==> config.mk <==
export PLATFORM = asap7
export DESIGN_NAME = bcd_display_scanner_flat
export DESIGN_NICKNAME = d
export VERILOG_FILES = /design/src/rtl/display_pkg.sv /design/src/rtl/bcd_display_scanner_if.sv /design/src/rtl/bcd_to_7seg.sv /design/src/rtl/bcd_display_scanner.sv /design/src/flat_wrapper.sv
export SDC_FILE = /design/constraint.sdc
export NUM_CORES = 1
export LEC_CHECK = 0
export BUFFER_PORTS_ARGS = -buffer_cell BUFx2_ASAP7_75t_R
export CAP_MARGIN = 5
export CORE_UTILIZATION = 44
export CORNER = BC
export DETAILED_ROUTE_END_ITERATION = 8
export PLACE_DENSITY = 0.75
export SLEW_MARGIN = 10
export SYNTH_ARGS = -nofsm -noshare
export SYNTH_HDL_FRONTEND = slang
export SYNTH_HIERARCHICAL = 1
export SYNTH_MINIMUM_KEEP_SIZE = 0
export SYNTH_SLANG_ARGS = --single-unit
==> constraint.sdc <==
# times in ps, capacitances in fF
create_clock -name clk -period 265 [get_ports clk]
set_input_delay 26.5 -clock clk [delete_from_list [all_inputs] [get_ports clk]]
set_output_delay 26.5 -clock clk [all_outputs]
set_load 1 [all_outputs]
==> src/rtl/display_pkg.sv <==
// Shared types and segment constants for the BCD display scanner.
package display_pkg;

   localparam int unsigned BCD_W   = 16;
   localparam int unsigned SEG_W   = 7;
   localparam int unsigned NIB_W   = 4;
   localparam int unsigned DIGIT_N = 4;

   typedef enum logic [1:0] {
      S_WAIT = 2'd0,
      S_REQ  = 2'd1,
      S_CAPT = 2'd2,
      S_REL  = 2'd3
   } state_t;

   // Active-high patterns, bit order {g,f,e,d,c,b,a}
   localparam logic [SEG_W-1:0] SEG_BLANK = 7'h00;
   localparam logic [SEG_W-1:0] SEG_DASH  = 7'h40;
   localparam logic [SEG_W-1:0] SEG_0     = 7'h3F;
   localparam logic [SEG_W-1:0] SEG_1     = 7'h06;
   localparam logic [SEG_W-1:0] SEG_2     = 7'h5B;
   localparam logic [SEG_W-1:0] SEG_3     = 7'h4F;
   localparam logic [SEG_W-1:0] SEG_4     = 7'h66;
   localparam logic [SEG_W-1:0] SEG_5     = 7'h6D;
   localparam logic [SEG_W-1:0] SEG_6     = 7'h7D;
   localparam logic [SEG_W-1:0] SEG_7     = 7'h07;
   localparam logic [SEG_W-1:0] SEG_8     = 7'h7F;
   localparam logic [SEG_W-1:0] SEG_9     = 7'h6F;

endpackage

==> src/rtl/bcd_display_scanner_if.sv <==
// Conversion handshake between the scanner (master) and the binary-to-BCD converter (slave).
interface bcd_display_scanner_if;
   import display_pkg::*;

   logic             conv_start;
   logic             conv_ready;
   logic [BCD_W-1:0] conv_bcd;

   modport master (output conv_start, input conv_ready, input conv_bcd);
   modport slave  (input conv_start, output conv_ready, output conv_bcd);

endinterface

==> src/rtl/bcd_to_7seg.sv <==
// Combinational BCD nibble to active-high 7-segment pattern; non-decimal nibbles show a dash.
module bcd_to_7seg
   import display_pkg::*;
(
   input  logic [NIB_W-1:0] nibble,
   input  logic             blank,
   output logic [SEG_W-1:0] seg_c
);

   // Blanking overrides the decode
   always_comb begin
      seg_c = SEG_DASH;
      if (blank) begin
         seg_c = SEG_BLANK;
      end else begin
         case (nibble)
            4'd0:    seg_c = SEG_0;
            4'd1:    seg_c = SEG_1;
            4'd2:    seg_c = SEG_2;
            4'd3:    seg_c = SEG_3;
            4'd4:    seg_c = SEG_4;
            4'd5:    seg_c = SEG_5;
            4'd6:    seg_c = SEG_6;
            4'd7:    seg_c = SEG_7;
            4'd8:    seg_c = SEG_8;
            4'd9:    seg_c = SEG_9;
            default: seg_c = SEG_DASH;
         endcase
      end
   end

endmodule

==> src/rtl/bcd_display_scanner.sv <==
// Requests periodic BCD conversions, captures the result and scans it onto a 4-digit display.
module bcd_display_scanner
   import display_pkg::*;
#(
   parameter int unsigned REFRESH_DIV = 100000,
   parameter int unsigned SAMPLE_DIV  = 10000000,
   parameter int unsigned TIMEOUT     = 64,
   parameter bit          ACTIVE_LOW  = 1'b1,
   parameter bit          BLANK_LZ    = 1'b1
)(
   input  logic                 clk,
   input  logic                 reset,
   input  logic                 enable,
   bcd_display_scanner_if.master conv,
   output logic [SEG_W-1:0]     seg,
   output logic                 dp,
   output logic [DIGIT_N-1:0]   an,
   output logic [BCD_W-1:0]     disp_value,
   output logic                 update_pulse,
   output logic                 conv_err
);

   localparam int unsigned SAMPLE_W  = (SAMPLE_DIV  > 1) ? $clog2(SAMPLE_DIV)  : 1;
   localparam int unsigned REFRESH_W = (REFRESH_DIV > 1) ? $clog2(REFRESH_DIV) : 1;
   localparam int unsigned TMO_W     = (TIMEOUT     > 1) ? $clog2(TIMEOUT)     : 1;
   localparam int unsigned IDX_W     = 2;

   localparam logic [SAMPLE_W-1:0]  SAMPLE_LAST  = SAMPLE_W'(SAMPLE_DIV - 1);
   localparam logic [REFRESH_W-1:0] REFRESH_LAST = REFRESH_W'(REFRESH_DIV - 1);
   localparam logic [TMO_W-1:0]     TMO_LAST     = TMO_W'(TIMEOUT - 1);

   // Polarity masks: XOR with these turns an active-high value into the pin level
   localparam logic [SEG_W-1:0]   SEG_OFF = {SEG_W{ACTIVE_LOW}};
   localparam logic [DIGIT_N-1:0] AN_OFF  = {DIGIT_N{ACTIVE_LOW}};

   state_t               state, state_d;
   logic [SAMPLE_W-1:0]  sample_cnt;
   logic [REFRESH_W-1:0] refresh_cnt;
   logic [TMO_W-1:0]     tmo_cnt, tmo_d;
   logic [IDX_W-1:0]     digit_idx;
   logic                 start_q, start_d;
   logic [BCD_W-1:0]     disp_d;
   logic                 pulse_d;
   logic                 err_d;
   logic                 tick;
   logic [NIB_W-1:0]     nibble;
   logic [BCD_W-1:0]     upper;
   logic                 blank;
   logic [SEG_W-1:0]     pattern_c;
   logic [DIGIT_N-1:0]   onehot;

   assign tick            = (sample_cnt == SAMPLE_LAST);
   assign conv.conv_start = start_q;

   // Free-running sample divider
   always_ff @(posedge clk or posedge reset) begin
      if (reset) begin
         sample_cnt <= '0;
      end else if (tick) begin
         sample_cnt <= '0;
      end else begin
         sample_cnt <= sample_cnt + SAMPLE_W'(1);
      end
   end

   // Handshake FSM state and registered outputs
   always_ff @(posedge clk or posedge reset) begin
      if (reset) begin
         state        <= S_WAIT;
         tmo_cnt      <= '0;
         start_q      <= 1'b0;
         disp_value   <= '0;
         update_pulse <= 1'b0;
         conv_err     <= 1'b0;
      end else begin
         state        <= state_d;
         tmo_cnt      <= tmo_d;
         start_q      <= start_d;
         disp_value   <= disp_d;
         update_pulse <= pulse_d;
         conv_err     <= err_d;
      end
   end

   // Next state; capture waits one cycle after ready so the converter's bcd register has settled
   always_comb begin
      state_d = state;
      tmo_d   = tmo_cnt;
      disp_d  = disp_value;
      pulse_d = 1'b0;
      err_d   = conv_err;
      case (state)
         S_WAIT: begin
            tmo_d = '0;
            if (tick && enable) begin
               state_d = S_REQ;
            end
         end
         S_REQ: begin
            if (conv.conv_ready) begin
               state_d = S_CAPT;
            end else if (tmo_cnt == TMO_LAST) begin
               err_d   = 1'b1;
               state_d = S_REL;
            end else begin
               tmo_d = tmo_cnt + TMO_W'(1);
            end
         end
         S_CAPT: begin
            disp_d  = conv.conv_bcd;
            pulse_d = 1'b1;
            err_d   = 1'b0;
            state_d = S_REL;
         end
         S_REL: begin
            if (!conv.conv_ready) begin
               state_d = S_WAIT;
            end
         end
         default: state_d = S_WAIT;
      endcase
      start_d = (state_d == S_REQ) || (state_d == S_CAPT);
   end

   // Digit refresh divider and scan index
   always_ff @(posedge clk or posedge reset) begin
      if (reset) begin
         refresh_cnt <= '0;
         digit_idx   <= '0;
      end else if (refresh_cnt == REFRESH_LAST) begin
         refresh_cnt <= '0;
         digit_idx   <= digit_idx + IDX_W'(1);
      end else begin
         refresh_cnt <= refresh_cnt + REFRESH_W'(1);
      end
   end

   // Active nibble and leading-zero blanking (digit blank when it and all higher nibbles are zero)
   always_comb begin
      nibble = disp_value[{digit_idx, 2'b00} +: NIB_W];
      upper  = disp_value >> {digit_idx, 2'b00};
      blank  = BLANK_LZ && (digit_idx != '0) && (upper == '0);
      onehot = DIGIT_N'(1) << digit_idx;
   end

   bcd_to_7seg u_dec (
      .nibble (nibble),
      .blank  (blank),
      .seg_c  (pattern_c)
   );

   // Segments and anodes update on the same edge to avoid ghosting
   always_ff @(posedge clk or posedge reset) begin
      if (reset) begin
         seg <= SEG_OFF;
         an  <= AN_OFF;
         dp  <= ACTIVE_LOW;
      end else begin
         seg <= pattern_c ^ SEG_OFF;
         an  <= onehot ^ AN_OFF;
         dp  <= ACTIVE_LOW;
      end
   end

endmodule
==> src/flat_wrapper.sv <==
// flat-port wrapper written by rule: the top's interface ports become plain ports
module bcd_display_scanner_flat import display_pkg::*;
#(
   parameter int unsigned REFRESH_DIV = 100000,
   parameter int unsigned SAMPLE_DIV  = 10000000,
   parameter int unsigned TIMEOUT     = 64,
   parameter bit          ACTIVE_LOW  = 1'b1,
   parameter bit          BLANK_LZ    = 1'b1
)
  (clk, reset, enable, seg, dp, an, disp_value, update_pulse, conv_err, conv_conv_start, conv_conv_ready, conv_conv_bcd);
  bcd_display_scanner_if conv_i ();
  input  logic clk;
  input  logic reset;
  input  logic enable;
  output logic [SEG_W-1:0] seg;
  output logic dp;
  output logic [DIGIT_N-1:0] an;
  output logic [BCD_W-1:0] disp_value;
  output logic update_pulse;
  output logic conv_err;
  output wire logic [$bits(conv_i.conv_start)-1:0] conv_conv_start;
  input wire logic [$bits(conv_i.conv_ready)-1:0] conv_conv_ready;
  input wire logic [$bits(conv_i.conv_bcd)-1:0] conv_conv_bcd;
  assign conv_conv_start = conv_i.conv_start;
  assign conv_i.conv_ready = conv_conv_ready;
  assign conv_i.conv_bcd = conv_conv_bcd;
  bcd_display_scanner #(.REFRESH_DIV(REFRESH_DIV), .SAMPLE_DIV(SAMPLE_DIV), .TIMEOUT(TIMEOUT), .ACTIVE_LOW(ACTIVE_LOW), .BLANK_LZ(BLANK_LZ)) u_core (.clk(clk), .reset(reset), .enable(enable), .conv(conv_i), .seg(seg), .dp(dp), .an(an), .disp_value(disp_value), .update_pulse(update_pulse), .conv_err(conv_err));
endmodule
# --- Word level (Yosys, flattened, before mapping) ---
# Memories as Yosys holds them, arrays and structs flattened.
# Index checks and enable logic that the tools add are counted.
# Widths: inputs -> output; s select.
word_totals:
  n_memories: 1
  input_bits: 20
  register_bits: 81
  mem_bits_ro: 112
op_classes:
  n_eq_ne: 11
  n_shift: 3
  add_sub_neg: 4
  bitwise: 2
  reduce_logical: 10
  n_mux: 15
mem_list:
  columns: ["memory", "words", "width", "read_ports", "rd_ports_with_merged_regs", "wr", "line_no", "source"]
  rows:
  - ["(no name shown)", 16, 7, 1, 0, 0, "bcd_to_7seg.sv:16", "case (nibble)"]
ops:
  columns: ["cell", "n"]
  rows:
  - ["$add 24x1->24 const B", 1]
  - ["$eq 24x24->1 const B", 1]
  - ["$mux 24", 1]
  - ["$add 17x1->17 const B", 1]
  - ["$eq 17x17->1 const B", 1]
  - ["$mux 17", 1]
  - ["$logic_not 16->1", 1]
  - ["$shiftx 16x5->4", 1]
  - ["$shr 16x4->16", 1]
  - ["$mux 6", 2]
  - ["$pmux 6 s2", 1]
  - ["$mux 2", 4]
  - ["$pmux 2 s4", 1]
  - ["$mux 7", 1]
  - ["$not 7->7", 1]
  - ["$add 6x1->6 const B", 1]
  - ["$eq 2x2->1 const B", 3]
  - ["$eq 6x6->1 const B", 1]
  - ["$reduce_and 3->1", 2]
  - ["$reduce_bool 2->1", 3]
  - ["$eq 2x1->1 const B", 2]
  - ["$ne 2x2->1 const B", 2]
  - ["$not 4->4", 1]
  - ["$shl 1x2->4 const A", 1]
  - ["other kinds (7)", 10]

# --- Longest topological paths before layout ---
# Gate-level depths: netlist of the first run.
depth:
  word_depth: 6
  ltp_mapped: 10

# --- Hierarchy ---
# The synthesis of the first run kept the hierarchy.
modules_own_cells:
  columns: ["module", "n_inst", "cells_per_inst", "area_per_inst_um2", "seq_area_each_um2"]
  rows:
  - ["bcd_display_scanner", 1, 385, 58.903, 30.705]
  - ["bcd_to_7seg", 1, 29, 2.552, 0.000]

# --- Worst setup path after synthesis of the first run ---
# Ideal clock, no wire load.
synth_path:
  kind: "flip-flop to flip-flop"
  startpoint: "register u_core.digit_idx[1]"
  endpoint: "register u_core.seg[3]"
  required_time_ps: 250.3
  path_stages_with_launch: 10
  arrival_ps: 205.5
  setup_ps: 14.7
  slack_ps: 44.8
  cell_sequence: "DFFASRHQNx1 BUFx2 NAND2x1 OA211x2 AOI211x1 AND4x1 INVx1 OA21x2 OA211x2 INVx1"
synth_via:
  elab_chain_cells: 5
  word_cells_on_any_way: 8
  classes_between: "2 x shift; 1 x mux; 1 x bitwise; 3 x reduce/logical; 1 x memory"
synth_rtl:
  columns: ["item", "line_no", "source"]
  rows:
  - ["start, declared", "bcd_display_scanner.sv:40", "logic [IDX_W-1:0] digit_idx;"]
  - ["start signal, assigned", "bcd_display_scanner.sv:132", "digit_idx <= digit_idx + IDX_W'(1);"]
  - ["$shr 16x4->16", "bcd_display_scanner.sv:141", "upper = disp_value >> {digit_idx, 2'b00};"]
  - ["$logic_not 16->1", "bcd_display_scanner.sv:142", "blank = BLANK_LZ && (digit_idx != '0) && (upper == '0);"]
  - ["$logic_and 1x1->1 (*)", "bcd_display_scanner.sv:142", null]
  - ["via u_core.blank", "bcd_display_scanner.sv:48", "logic blank;"]
  - ["$mux 7 (*)", "bcd_to_7seg.sv:13", "if (blank) begin"]
  - ["via u_core.pattern_c[3]", "bcd_display_scanner.sv:49", "logic [SEG_W-1:0] pattern_c;"]
  - ["$not 7->7 (no source line) (*)", null, null]
  - ["end signal, assigned", "bcd_display_scanner.sv:159", "seg <= pattern_c ^ SEG_OFF;"]
  - ["end, declared", "bcd_display_scanner.sv:15", "output logic [SEG_W-1:0] seg,"]
# The timed path passes the listed nets; every way through them passes the cells marked *.
# A chain may end at the register's enable or synchronous reset.

# --- Worst setup path in the final report of the first run ---
# Ends and elaborated chain as after synthesis.

==> results of run 1 <==
==> worst max-delay path, delay by kind of cell (launching register included) <==
kind,cells,cell delay (ps)
buf+inv,3,52
simple gates,2,42
compound gates,4,82
flops,1,55
==> what timing repair did <==
action | CTS | global route
hold buffers | 17 | 0
hold endpoints to repair | 17 | 0
setup buffers | 0 | 0
==> state kept, by name, summed over array words and instances, names as in the netlist <==
register / count
u_core/sample_cnt: 24
u_core/refresh_cnt: 17
u_core/disp_value: 16
u_core/seg: 7
u_core/tmo_cnt: 6
u_core/an: 4
u_core/digit_idx: 2
u_core/state: 2
u_core/conv.conv_start: 1
u_core/conv_err: 1
u_core/update_pulse: 1
==> area by class of cell <==
class | instances | area share [%]
tap | 86 | 3.421
tie | 82 | 4.893
clock inverter | 2 | 0.1989
timing repair buffer | 72 | 7.359
sequential | 81 | 41.89
multi-input combinational | 244 | 35.76
inverter | 73 | 4.415
clock buffer | 13 | 2.068
==> power by group <==
part	leakage, nW	internal (mW)	switching [mW]
clock	1.28	0.140	0.151
sequential	8.97	0.474	0.0686
combinational	23.4	0.321	0.317
total	33.6	0.935	0.536
==> per-stage QoR <==
stage / instances / setup WS [ps] / hold slack [ps] / power (mW)
4_1_cts: 653 / 18.86 / 2.318 / 1.475
3_5_place_dp: 621 / 22.10 / 42.96 / 1.184
5_1_grt: 653 / 9.837 / 0.1779 / 1.523
3_3_place_gp: 621 / 26.60 / 41.71 / 1.172
6_report: 653 / 18.22 / 0.9888 / 1.471
2_1_floorplan: 495 / 14.34 / 31.38 / 1.051
==> worst max-delay path by stage <==
stage	slack (ps)	endpoint	start
4_1_cts	19	u_core/seg[3]	u_core/digit_idx[1]
3_5_place_dp	22	u_core/seg[3]	u_core/digit_idx[1]
6_report	18	u_core/seg[3]	u_core/digit_idx[1]
3_3_place_gp	27	u_core/seg[3]	u_core/digit_idx[1]
5_1_grt	10	u_core/seg[3]	u_core/digit_idx[1]
2_1_floorplan	14	u_core/an[0]	reset
==> synthesized netlist by cell type (2+ instances only) <==
cell type	instances	area, sq um
NOR3x1	3	0.4811
OR5x1	13	1.516
OR2x4	2	0.2333
AND3x1	15	1.312
OA211x2	10	1.166
OA21x2	34	3.470
INVx1	72	3.149
OA22x2	3	0.4374
XOR2x2	11	1.764
BUFx3	2	0.1750
AO21x1	29	2.537
OR2x2	8	0.6998
OR4x1	12	1.225
DFFASRHQNx1	81	30.71
AND4x1	3	0.3062
OAI21x1	17	1.983
OR3x1	24	2.100
BUFx2	11	0.8019
NOR2x1	10	0.8748
BUFx6f	2	0.2916
AND2x2	6	0.5249
AOI21x1	7	0.8165
XNOR2x2	9	1.443
AOI22x1	2	0.2916
NAND2x1	18	1.575
==> cells by family (layout without fill, tap and decap cells) <==
group,after synthesis,count (layout),share of synthesized area (%)
AOI/OAI and AO/OA,107,107,19.03
xor gates and xnor gates,20,20,5.219
buffers and inverters,88,160,7.307
DFF,81,81,49.96
other,1,82,0.07117
and+or+nand+nor,117,117,18.41
==> routing by layer <==
metal  vias up  share of wire, %
M5           0               3.6
M1        1612                 -
M7           -                 0
M4          42               7.5
M3         217                50
M2        2369                39
M6           0                 0
==> metrics.md, run 1 <==
| Metric | Value |
|---|---|
| Cell Pwr Density | 20,070 nW/um^2 |
| Final Hold Fails | 0 |
| Vias per inst | 6.493 |
| Min-Delay Path Class | input pin to async pin |
| Syn Inst Count | 414 |
| Vias in the first global route | 4,002 |
| # rows | 43 |
| Post-synth top flop | DFFASRHQNx1 |
| Critical path's slowest cell | DFFASRHQNx1 |
| Library cells used by synthesis | 35 |
| GRT Total Usage | 7.016% |
| RR Endpoint | u_core/seg[3] |
| Starting Density | 44.96% |
| R2R depth | 9 |
| Chip width | 13.82 um |
| Filler cells | 670 |
| F_max | 4.052 GHz |
| Maximum VDD drop | 6.360 mV |
| Yosys Warn Count | 34 |
| Pin count of the biggest net entering global routing | 48 |
| Flop2flop setup slack | 18 ps |
| Area taken by multi-input logic gates | 26.21 sq um |
| Ant. Diodes | 0 |
| Commonest non-fill, non-tap cell in the layout | TIEHIx1 |
| Post-cts sizing count | 0 |
| Most frequent cells in the layout | TIEHIx1 (82), DFFASRHQNx1 (81), INVx1 (71) |
| CP max FO | 17 |
| M3 wire length | 529 um |
| Crit-path max cell delay | 55 ps |
| Area Overhead vs Synth | 19.29% |
| PortBufs | 49 |
| Sequential area share after synthesis | 49.96% |
| Fin crit share | 93.12% |
| Share of layout cells above drive strength 1 | 31.22% |
| Clock sink count | 81 |
| M2 Routed Length | 409 um |
| Async S/R FF share, synth | 100.0% |
| GR M3 Demand/Resource | 13.87% |
| 1st-iter DRT viols | 129 |
| First-pass GRT wire length | 1.786 mm |
| Setup TNS | 0 ps |
| WL final | 1.056 mm |
| WL/cell | 1.617 um |
| Type of origin of the critical path | flip-flop |
| Remaining antenna violation count | 0 |
| Top Usage Layer GRT | M2 |
| Total CTS buffers | 9 |
| CP endpoint kind | flip-flop |
| GRT M2 Usage | 15.71% |
| Drt drc | 0 |
| Critical R2R Launch | u_core/digit_idx[1] |
| M4 Usage GRT | 2.082% |
| Yosys reg bits | 81 |
| Final setup viols | 0 |
| RSZ-0062 raised after global routing | no |
| Rel. slew slack | 58.61% |
| Avg Synthesized Cell Area | 0.1484 sq um |
| Status | finished clean |
| Maximum clock path buffer count | 2 |
| Clock transition at the registers of the reported paths | 18 ps |
| Count of final max-slew check failures | 0 |
| Placement Cell Area | 70.41 sq um |
| Nets@finish | 583 |
| Clock Latency Late Sink | 47 ps |
| Post-route minimum period | 246.8 ps |
| Worst EP required | 299 ps |
| Die Area | 190.9 sq um |
| GRT Residual Overflow | 0 |
| Vias | 4,240 |
| CP Data Arrival Time | 280 ps |
| CTS tree | done |
| Final Util | 53.64% |
| CTS root buf | BUFx4 |
| Critical path, cell by cell | BUFx3 > NAND2x1 > OA211x2 > AOI211x1 > AND4x1 > INVx1 > OA21x2 > OA211x2 > INVx1 |
| Total core area | 136.7 sq um |
| Clock skew | 3.315 ps |
| Count of maximum capacitance violations | 0 |
| Die Y | 13.82 um |
| Register area | 30.71 sq um |
| Synthesized area | 61.46 sq um |
| Slew at the pin closest to its max-slew limit | 132.5 ps |
| Finished Cell Area | 73.31 sq um |
| First-pass detailed-route iteration total | 3 |
| Pleak | 33.61 nW |
| DR WL M4 | 79 um |
| DP HPWL | 787.5 um |
| CTS H-tree lvls | 3 |
| IO Pins | 51 |
| Placer Congestion | 0.5836 |
| Crit Path Class | flip-flop to flip-flop |
Power figures use the tool's default switching activity.
==> inputs of run 2 (changes only) <==
CTS_BUF_LIST = BUFx2_ASAP7_75t_R   (was default)
PLACE_DENSITY = 0.63   (was 0.75)
TNS_END_PERCENT = 10   (was default)
==> metrics.md, run 2 (synthesis gave the netlist of run 1 again) <==
| Metric | Value |
|---|---|
| Post-Layout Cell Count | 677 (was 653) |
| Clock network fraction of design power | 15.7% (was 19.8%) |
| Worst Hold Depth | 4 |
| Critical R2R Launch | u_core/digit_idx[1] (unchanged) |
| Critical path, cell by cell | BUFx3 > NAND2x1 > OA211x2 > AOI21x1 > AND4x1 > INVx1 > OA21x2 > OA211x2 > INVx1 (was BUFx3 > NAND2x1 > OA211x2 > AOI211x1 > AND4x1 > INVx1 > OA21x2 > OA211x2 > INVx1) |
| Pleak | 34.21 nW (was 33.61 nW) |
| Drt drc | 0 (unchanged) |
| Post-route minimum period | 233.1 ps (was 246.8 ps) |
| Remaining antenna violation count | 0 (unchanged) |
| Pin count of the biggest net entering global routing | 30 (was 48) |
| Vias in the first global route | 3,935 (was 4,002) |
| Status | finished clean (unchanged) |
| Total core area | 136.7 sq um (unchanged) |
| Clock transition at the registers of the reported paths | 30 ps (was 18 ps) |
| RSZ-0062 raised after global routing | no (unchanged) |
| GRT Residual Overflow | 0 (unchanged) |
| Area Overhead vs Synth | 21.14% (was 19.29%) |
| Crit Path Class | flip-flop to flip-flop (unchanged) |
| Count of maximum capacitance violations | 0 (unchanged) |
| Flop2flop setup slack | 32 ps (was 18 ps) |
| WL final | 1.104 mm (was 1.056 mm) |
| Setup TNS | 0 ps (unchanged) |
| Starting Density | 44.96% (unchanged) |
| CTS tree | done (unchanged) |
| WL/cell | 1.631 um (was 1.617 um) |
| Clock Latency Late Sink | 49 ps (was 47 ps) |
| Hold Slack | 7.589 ps (was 0.9888 ps) |
| Filler cells | 704 (was 670) |
| Largest register FFs | 24 (unchanged) |
| Maximum VDD drop | 4.981 mV (was 6.360 mV) |
| Nets@finish | 606 (was 583) |
| # rows | 43 (unchanged) |
| Vias | 4,336 (was 4,240) |
| Placement Cell Area | 70.70 sq um (was 70.41 sq um) |
| P_int | 0.8555 mW (was 0.9349 mW) |
| Finished Cell Area | 74.45 sq um (was 73.31 sq um) |
| Fin crit share | 87.97% (was 93.12%) |
| Hold Path End | u_core/tmo_cnt[0] |
| Final Hold Fails | 0 (unchanged) |
| Most frequent cells in the layout | BUFx2 (94), TIEHIx1 (82), DFFASRHQNx1 (81) (was TIEHIx1 (82), DFFASRHQNx1 (81), INVx1 (71)) |
| Count of final max-slew check failures | 0 (unchanged) |
| F_max | 4.290 GHz (was 4.052 GHz) |
| First-pass GRT wire length | 1.807 mm (was 1.786 mm) |
| PortBufs | 49 (unchanged) |
| Die Area | 190.9 sq um (unchanged) |
| Rel. slew slack | 60.69% (was 58.61%) |
| CP Data Arrival Time | 269 ps (was 280 ps) |
| Type of origin of the critical path | flip-flop (unchanged) |
| Critical path's slowest cell | DFFASRHQNx1 (unchanged) |
| P_sw | 0.5481 mW (was 0.5363 mW) |
| RR Endpoint | u_core/seg[3] (unchanged) |
| Top reg by flops | u_core/sample_cnt (unchanged) |
| IO Pins | 51 (unchanged) |
| Maximum clock path buffer count | 2 (unchanged) |
| Clock skew | 4.938 ps (was 3.315 ps) |
| Clock sink count | 81 (unchanged) |
| Biggest regs | u_core/sample_cnt (24), u_core/refresh_cnt (17), u_core/disp_value (16) (unchanged) |
| First-pass detailed-route iteration total | 3 (unchanged) |
| Total CTS buffers | 9 (unchanged) |
| CTS root buf | BUFx2 (was BUFx4) |
| Ant. Diodes | 0 (unchanged) |
| Chip width | 13.82 um (unchanged) |
| CTS H-tree lvls | 3 (unchanged) |
| Die Y | 13.82 um (unchanged) |
| Share of layout cells above drive strength 1 | 34.01% (was 31.22%) |
| Post-cts sizing count | 0 (unchanged) |
| Slew at the pin closest to its max-slew limit | 125.8 ps (was 132.5 ps) |
| Vias per inst | 6.405 (was 6.493) |
| GRT Total Usage | 7.225% (was 7.016%) |
| Min-Delay Path Class | input pin to flip-flop (was input pin to async pin) |
| Cell Pwr Density | 18,850 nW/um^2 (was 20,070 nW/um^2) |
| Sequential power share | 38.9% (was 36.9%) |
| Crit-path max cell delay | 50 ps (was 55 ps) |
| Placer Congestion | 0.5335 (was 0.5836) |
| R2R depth | 9 (unchanged) |
| Combinational power share | 45.4% (was 43.3%) |
| CP bufs+invs | 3 (unchanged) |
| DP HPWL | 798.7 um (was 787.5 um) |
| Tot Pwr | 1.404 mW (was 1.471 mW) |
| Worst EP required | 301 ps (was 299 ps) |
| Top Family by Delay on Critical Path | compound AO/OA/AOI/OAI gates (unchanged) |
| 1st-iter DRT viols | 151 (was 129) |
| Worst Hold Launch | conv_conv_ready |
| CP endpoint kind | flip-flop (unchanged) |
| CP max FO | 13 (was 17) |
| Commonest non-fill, non-tap cell in the layout | BUFx2 (was TIEHIx1) |
| Placed Instances | 625 (was 621) |
| Sw frac | 39.05% (was 36.45%) |
| Final setup viols | 0 (unchanged) |
run 2: worst max path at each step:
stage                         startpoint                     to  cells after the start
finish               u_core/digit_idx[1]          u_core/seg[3]                      9
global route         u_core/digit_idx[1]          u_core/seg[3]                      9
CTS                  u_core/digit_idx[1]          u_core/seg[3]                      9
detailed placement  u_core/sample_cnt[0]  u_core/sample_cnt[13]                      4
global placement    u_core/sample_cnt[0]  u_core/sample_cnt[13]                      4
floorplan                          reset           u_core/an[0]                      1
run 2: layer usage:
metal  track usage [%]  wire (um)
M3               13.64        537
M2               16.71        448
M5               3.442         48
M7                   0          0
M6                   0          0
M4               1.917         70
run 2: repair_timing:
| action | CTS | global route |
|---|---|---|
| setup buffers | 0 | 0 |
| hold buffers | 35 | 1 |
| hold endpoints to repair | 34 | 1 |
run 2: metrics by stage:
step	setup slack (ps)	util (%)
after CTS	32.24	54.42
after detailed placement	37.04	51.73
after global routing	23.40	54.47
after floorplan	14.34	-
final	31.88	54.47
after global placement	39.84	51.73
run 2: power groups by stage:
stage	Combinational, mW	Sequential [mW]	Clock [mW]
final	0.637	0.546	0.220
after global routing	0.668	0.552	0.238
after CTS	0.640	0.546	0.225
after detailed placement	0.628	0.558	0
after global placement	0.622	0.558	0
after floorplan	0.511	0.540	0
run 2: worst min-delay path: stages:
cell and delay [ps]:
BUFx2 10, BUFx2 16, OAI21x1 7, OA21x2 12
run 2: final cells by class:
class	instances	area [sq um]	area share (%)
clock buffers	9	0.6561	0.8813
flip-flops and latches	81	30.71	41.25
well taps	86	2.508	3.369
tie cells	82	3.587	4.818
clock inverters	7	0.4666	0.6267
inverters	73	3.237	4.348
repair buffers	95	7.071	9.499
multi-input cells	244	26.21	35.21
==> inputs of run 3 (changes only) <==
PLACE_DENSITY = 0.64   (was 0.63)
SYNTH_HIERARCHICAL = default   (was 1)
SYNTH_MINIMUM_KEEP_SIZE = default   (was 0)
==> metrics.md, run 3 <==
| Metric | Value |
|---|---|
| First-pass GRT wire length | 1.704 mm (was 1.807 mm) |
| CTS H-tree lvls | 3 (unchanged) |
| Synthesized area | 59.59 sq um (was 61.46 sq um) |
| GRT Total Usage | 7.221% (was 7.225%) |
| Type of origin of the critical path | flip-flop (unchanged) |
| Most frequent cells in the layout | BUFx2 (96), TIEHIx1 (82), DFFASRHQNx1 (81) (was BUFx2 (94), TIEHIx1 (82), DFFASRHQNx1 (81)) |
| Vias in the first global route | 3,763 (was 3,935) |
| WL/cell | 1.642 um (was 1.631 um) |
| Pre-CTS setup slack | 25.21 ps (was 37.04 ps) |
| Post-cts sizing count | 0 (unchanged) |
| Library cells used by synthesis | 30 (was 35) |
| Count of maximum capacitance violations | 0 (unchanged) |
| CTS tree | done (unchanged) |
| Clock skew | 4.429 ps (was 4.938 ps) |
| Register area | 30.71 sq um (unchanged) |
| Drt drc | 0 (unchanged) |
| GRT Residual Overflow | 0 (unchanged) |
| Min-Delay Path Class | input pin to flip-flop (unchanged) |
| Biggest regs | u_core.sample_cnt (24), u_core.refresh_cnt (17), u_core.disp_value (16) (was u_core/sample_cnt (24), u_core/refresh_cnt (17), u_core/disp_value (16)) |
| Ant. Diodes | 0 (unchanged) |
| Flop2flop setup slack | 23 ps (was 32 ps) |
| Finished Cell Area | 72.59 sq um (was 74.45 sq um) |
| CTS root buf | BUFx2 (unchanged) |
| Filler cells | 717 (was 704) |
| Top cell type's share of synthesized area | 51.53% (was 49.96%) |
| Clock transition at the registers of the reported paths | 27 ps (was 30 ps) |
| First-pass detailed-route iteration total | 2 (was 3) |
| Total CTS buffers | 9 (unchanged) |
| Async S/R FF share, synth | 100.0% (unchanged) |
| WL final | 1.041 mm (was 1.104 mm) |
| # rows | 42 (was 43) |
| RSZ-0062 raised after global routing | no (unchanged) |
| Critical R2R Launch | u_core.sample_cnt[0] (was u_core/digit_idx[1]) |
| Top post-synthesis cells by area | DFFASRHQNx1 (52%), XOR2x2 (5.1%), OA21x2 (4.1%) (was DFFASRHQNx1 (50%), OA21x2 (5.6%), INVx1 (5.1%)) |
| R2R depth | 5 (was 9) |
| Die Y | 13.64 um (was 13.82 um) |
| Clock sink count | 81 (unchanged) |
| Share of layout cells above drive strength 1 | 37.09% (was 34.01%) |
| Hold Slack | 7.811 ps (was 7.589 ps) |
| Setup WS post-layout | 22.65 ps (was 31.88 ps) |
| Avg Synthesized Cell Area | 0.1589 sq um (was 0.1484 sq um) |
| Total core area | 131.7 sq um (was 136.7 sq um) |
| Worst EP required | 302 ps (was 301 ps) |
| Commonest non-fill, non-tap cell in the layout | BUFx2 (unchanged) |
| Maximum clock path buffer count | 2 (unchanged) |
| Final setup viols | 0 (unchanged) |
| Starting Density | 45.26% (was 44.96%) |
| Maximum VDD drop | 2.467 mV (was 4.981 mV) |
| Crit Path Class | flip-flop to flip-flop (unchanged) |
| Post-Layout Cell Count | 634 (was 677) |
| Pin count of the biggest net entering global routing | 70 (was 30) |
| Setup TNS | 0 ps (unchanged) |
| Chip width | 13.64 um (was 13.82 um) |
| CP endpoint kind | flip-flop (unchanged) |
| RR Endpoint | u_core.sample_cnt[22] (was u_core/seg[3]) |
| Placement Cell Area | 68.93 sq um (was 70.70 sq um) |
| 1st-iter DRT viols | 108 (was 151) |
| CP Data Arrival Time | 280 ps (was 269 ps) |
| Most frequent cells after synthesis | DFFASRHQNx1 (81), INVx1 (45), OA21x2 (24) (was DFFASRHQNx1 (81), INVx1 (72), OA21x2 (34)) |
| Worst Hold Depth | 4 (unchanged) |
| Nets@finish | 567 (was 606) |
| Sequential area share after synthesis | 51.53% (was 49.96%) |
| IO Pins | 51 (unchanged) |
| Post-route minimum period | 242.4 ps (was 233.1 ps) |
| Yosys Warn Count | 1 (was 34) |
| Area taken by multi-input logic gates | 25.97 sq um (was 26.21 sq um) |
| Worst Hold Launch | conv_conv_ready (unchanged) |
| Yosys reg bits | 81 (unchanged) |
| Pleak | 36.85 nW (was 34.21 nW) |
| Slew at the pin closest to its max-slew limit | 119.5 ps (was 125.8 ps) |
| Placed Instances | 584 (was 625) |
| Remaining antenna violation count | 0 (unchanged) |
| Top reg by flops | u_core.sample_cnt (was u_core/sample_cnt) |
| Cell Pwr Density | 7175 nW/um^2 (was 18,850 nW/um^2) |
| Largest register FFs | 24 (unchanged) |
| Final Hold Fails | 0 (unchanged) |
| PortBufs | 49 (unchanged) |
| Rel. slew slack | 62.67% (was 60.69%) |
| Die Area | 186.0 sq um (was 190.9 sq um) |
| Count of final max-slew check failures | 0 (unchanged) |
| DP HPWL | 747.1 um (was 798.7 um) |
| Area Overhead vs Synth | 21.83% (was 21.14%) |
| Vias per inst | 6.344 (was 6.405) |
| Vias | 4,022 (was 4,336) |
| Area leader, netlist | DFFASRHQNx1 (unchanged) |
| Fin crit share | 91.45% (was 87.97%) |
| Post-synth top flop | DFFASRHQNx1 (unchanged) |
| Most common cell in the synthesized netlist | DFFASRHQNx1 (unchanged) |
| Status | finished clean (unchanged) |
| CP max FO | 6 (was 13) |
| Syn Inst Count | 375 (was 414) |
| Placer Congestion | 0.5214 (was 0.5335) |
| Clock Latency Late Sink | 48 ps (was 49 ps) |
| F_max | 4.126 GHz (was 4.290 GHz) |
| Tot Pwr | 0.5209 mW (was 1.404 mW) |
| Final Util | 55.14% (was 54.47%) |
| Hold Path End | u_core.tmo_cnt[5] (was u_core/tmo_cnt[0]) |
run 3: kinds of logic (layout without fill, tap and decap cells):
logic type                after synthesis  count (layout)  synth area share, %
DFF                                    81              81                51.53
buffers and inverters                  57             151                4.820
AOI/OAI and AO/OA                      85              85                16.81
xor gates and xnor gates               28              28                7.536
other                                   1              82              0.07340
and+or+nand+nor                       123             123                19.23
run 3: power breakdown:
part           internal (mW)  leakage, nW  switching [mW]  total [mW]
combinational         0.0145         27.8          0.0258      0.0402
clock                 0.0614        0.641           0.153       0.214
sequential             0.266         8.41               0       0.266
total                  0.342         36.8           0.179       0.521
run 3: timing repair:
item,in CTS,in global routing
hold endpoints to repair,29,10
setup buffers,0,0
hold buffers,26,10
run 3: critical path, cell delays in order (launching register included):
cell and delay, ps:
DFFASRHQNx1 58, OR5x1 48, OR4x1 33, OR4x1 37, OR4x1 30, XOR2x2 25
run 3: area by class of cell:
class	count	share of cell area (%)
Clock buffer	11	1.105
Clock inverter	3	0.3213
Inverter	45	2.731
Multi-Input combinational cell	236	35.77
Sequential cell	81	42.30
Tap cell	84	3.374
Tie cell	82	4.941
Timing Repair Buffer	92	9.460
run 3: how the worst max path moves through the flow:
stage                         startpoint                    end  slack (ps)  cells past startpoint
floorplan                          reset           u_core.an[0]          14                      1
global placement    u_core.sample_cnt[0]  u_core.sample_cnt[22]          27                      5
detailed placement  u_core.sample_cnt[0]  u_core.sample_cnt[22]          25                      5
CTS                 u_core.sample_cnt[0]  u_core.sample_cnt[22]          23                      5
global route        u_core.sample_cnt[0]  u_core.sample_cnt[22]          17                      5
finish              u_core.sample_cnt[0]  u_core.sample_cnt[22]          23                      5
run 3: metal layers:
metal  wire length (um)  vias up  global-route usage, %
M7                    0        -                      0
M6                    0        0                      0
M5                   53        0                  3.588
M4                   55       52                  1.924
M3                  530      171                  14.82
M2                  401     2261                  15.11
M1                    -     1538                      -
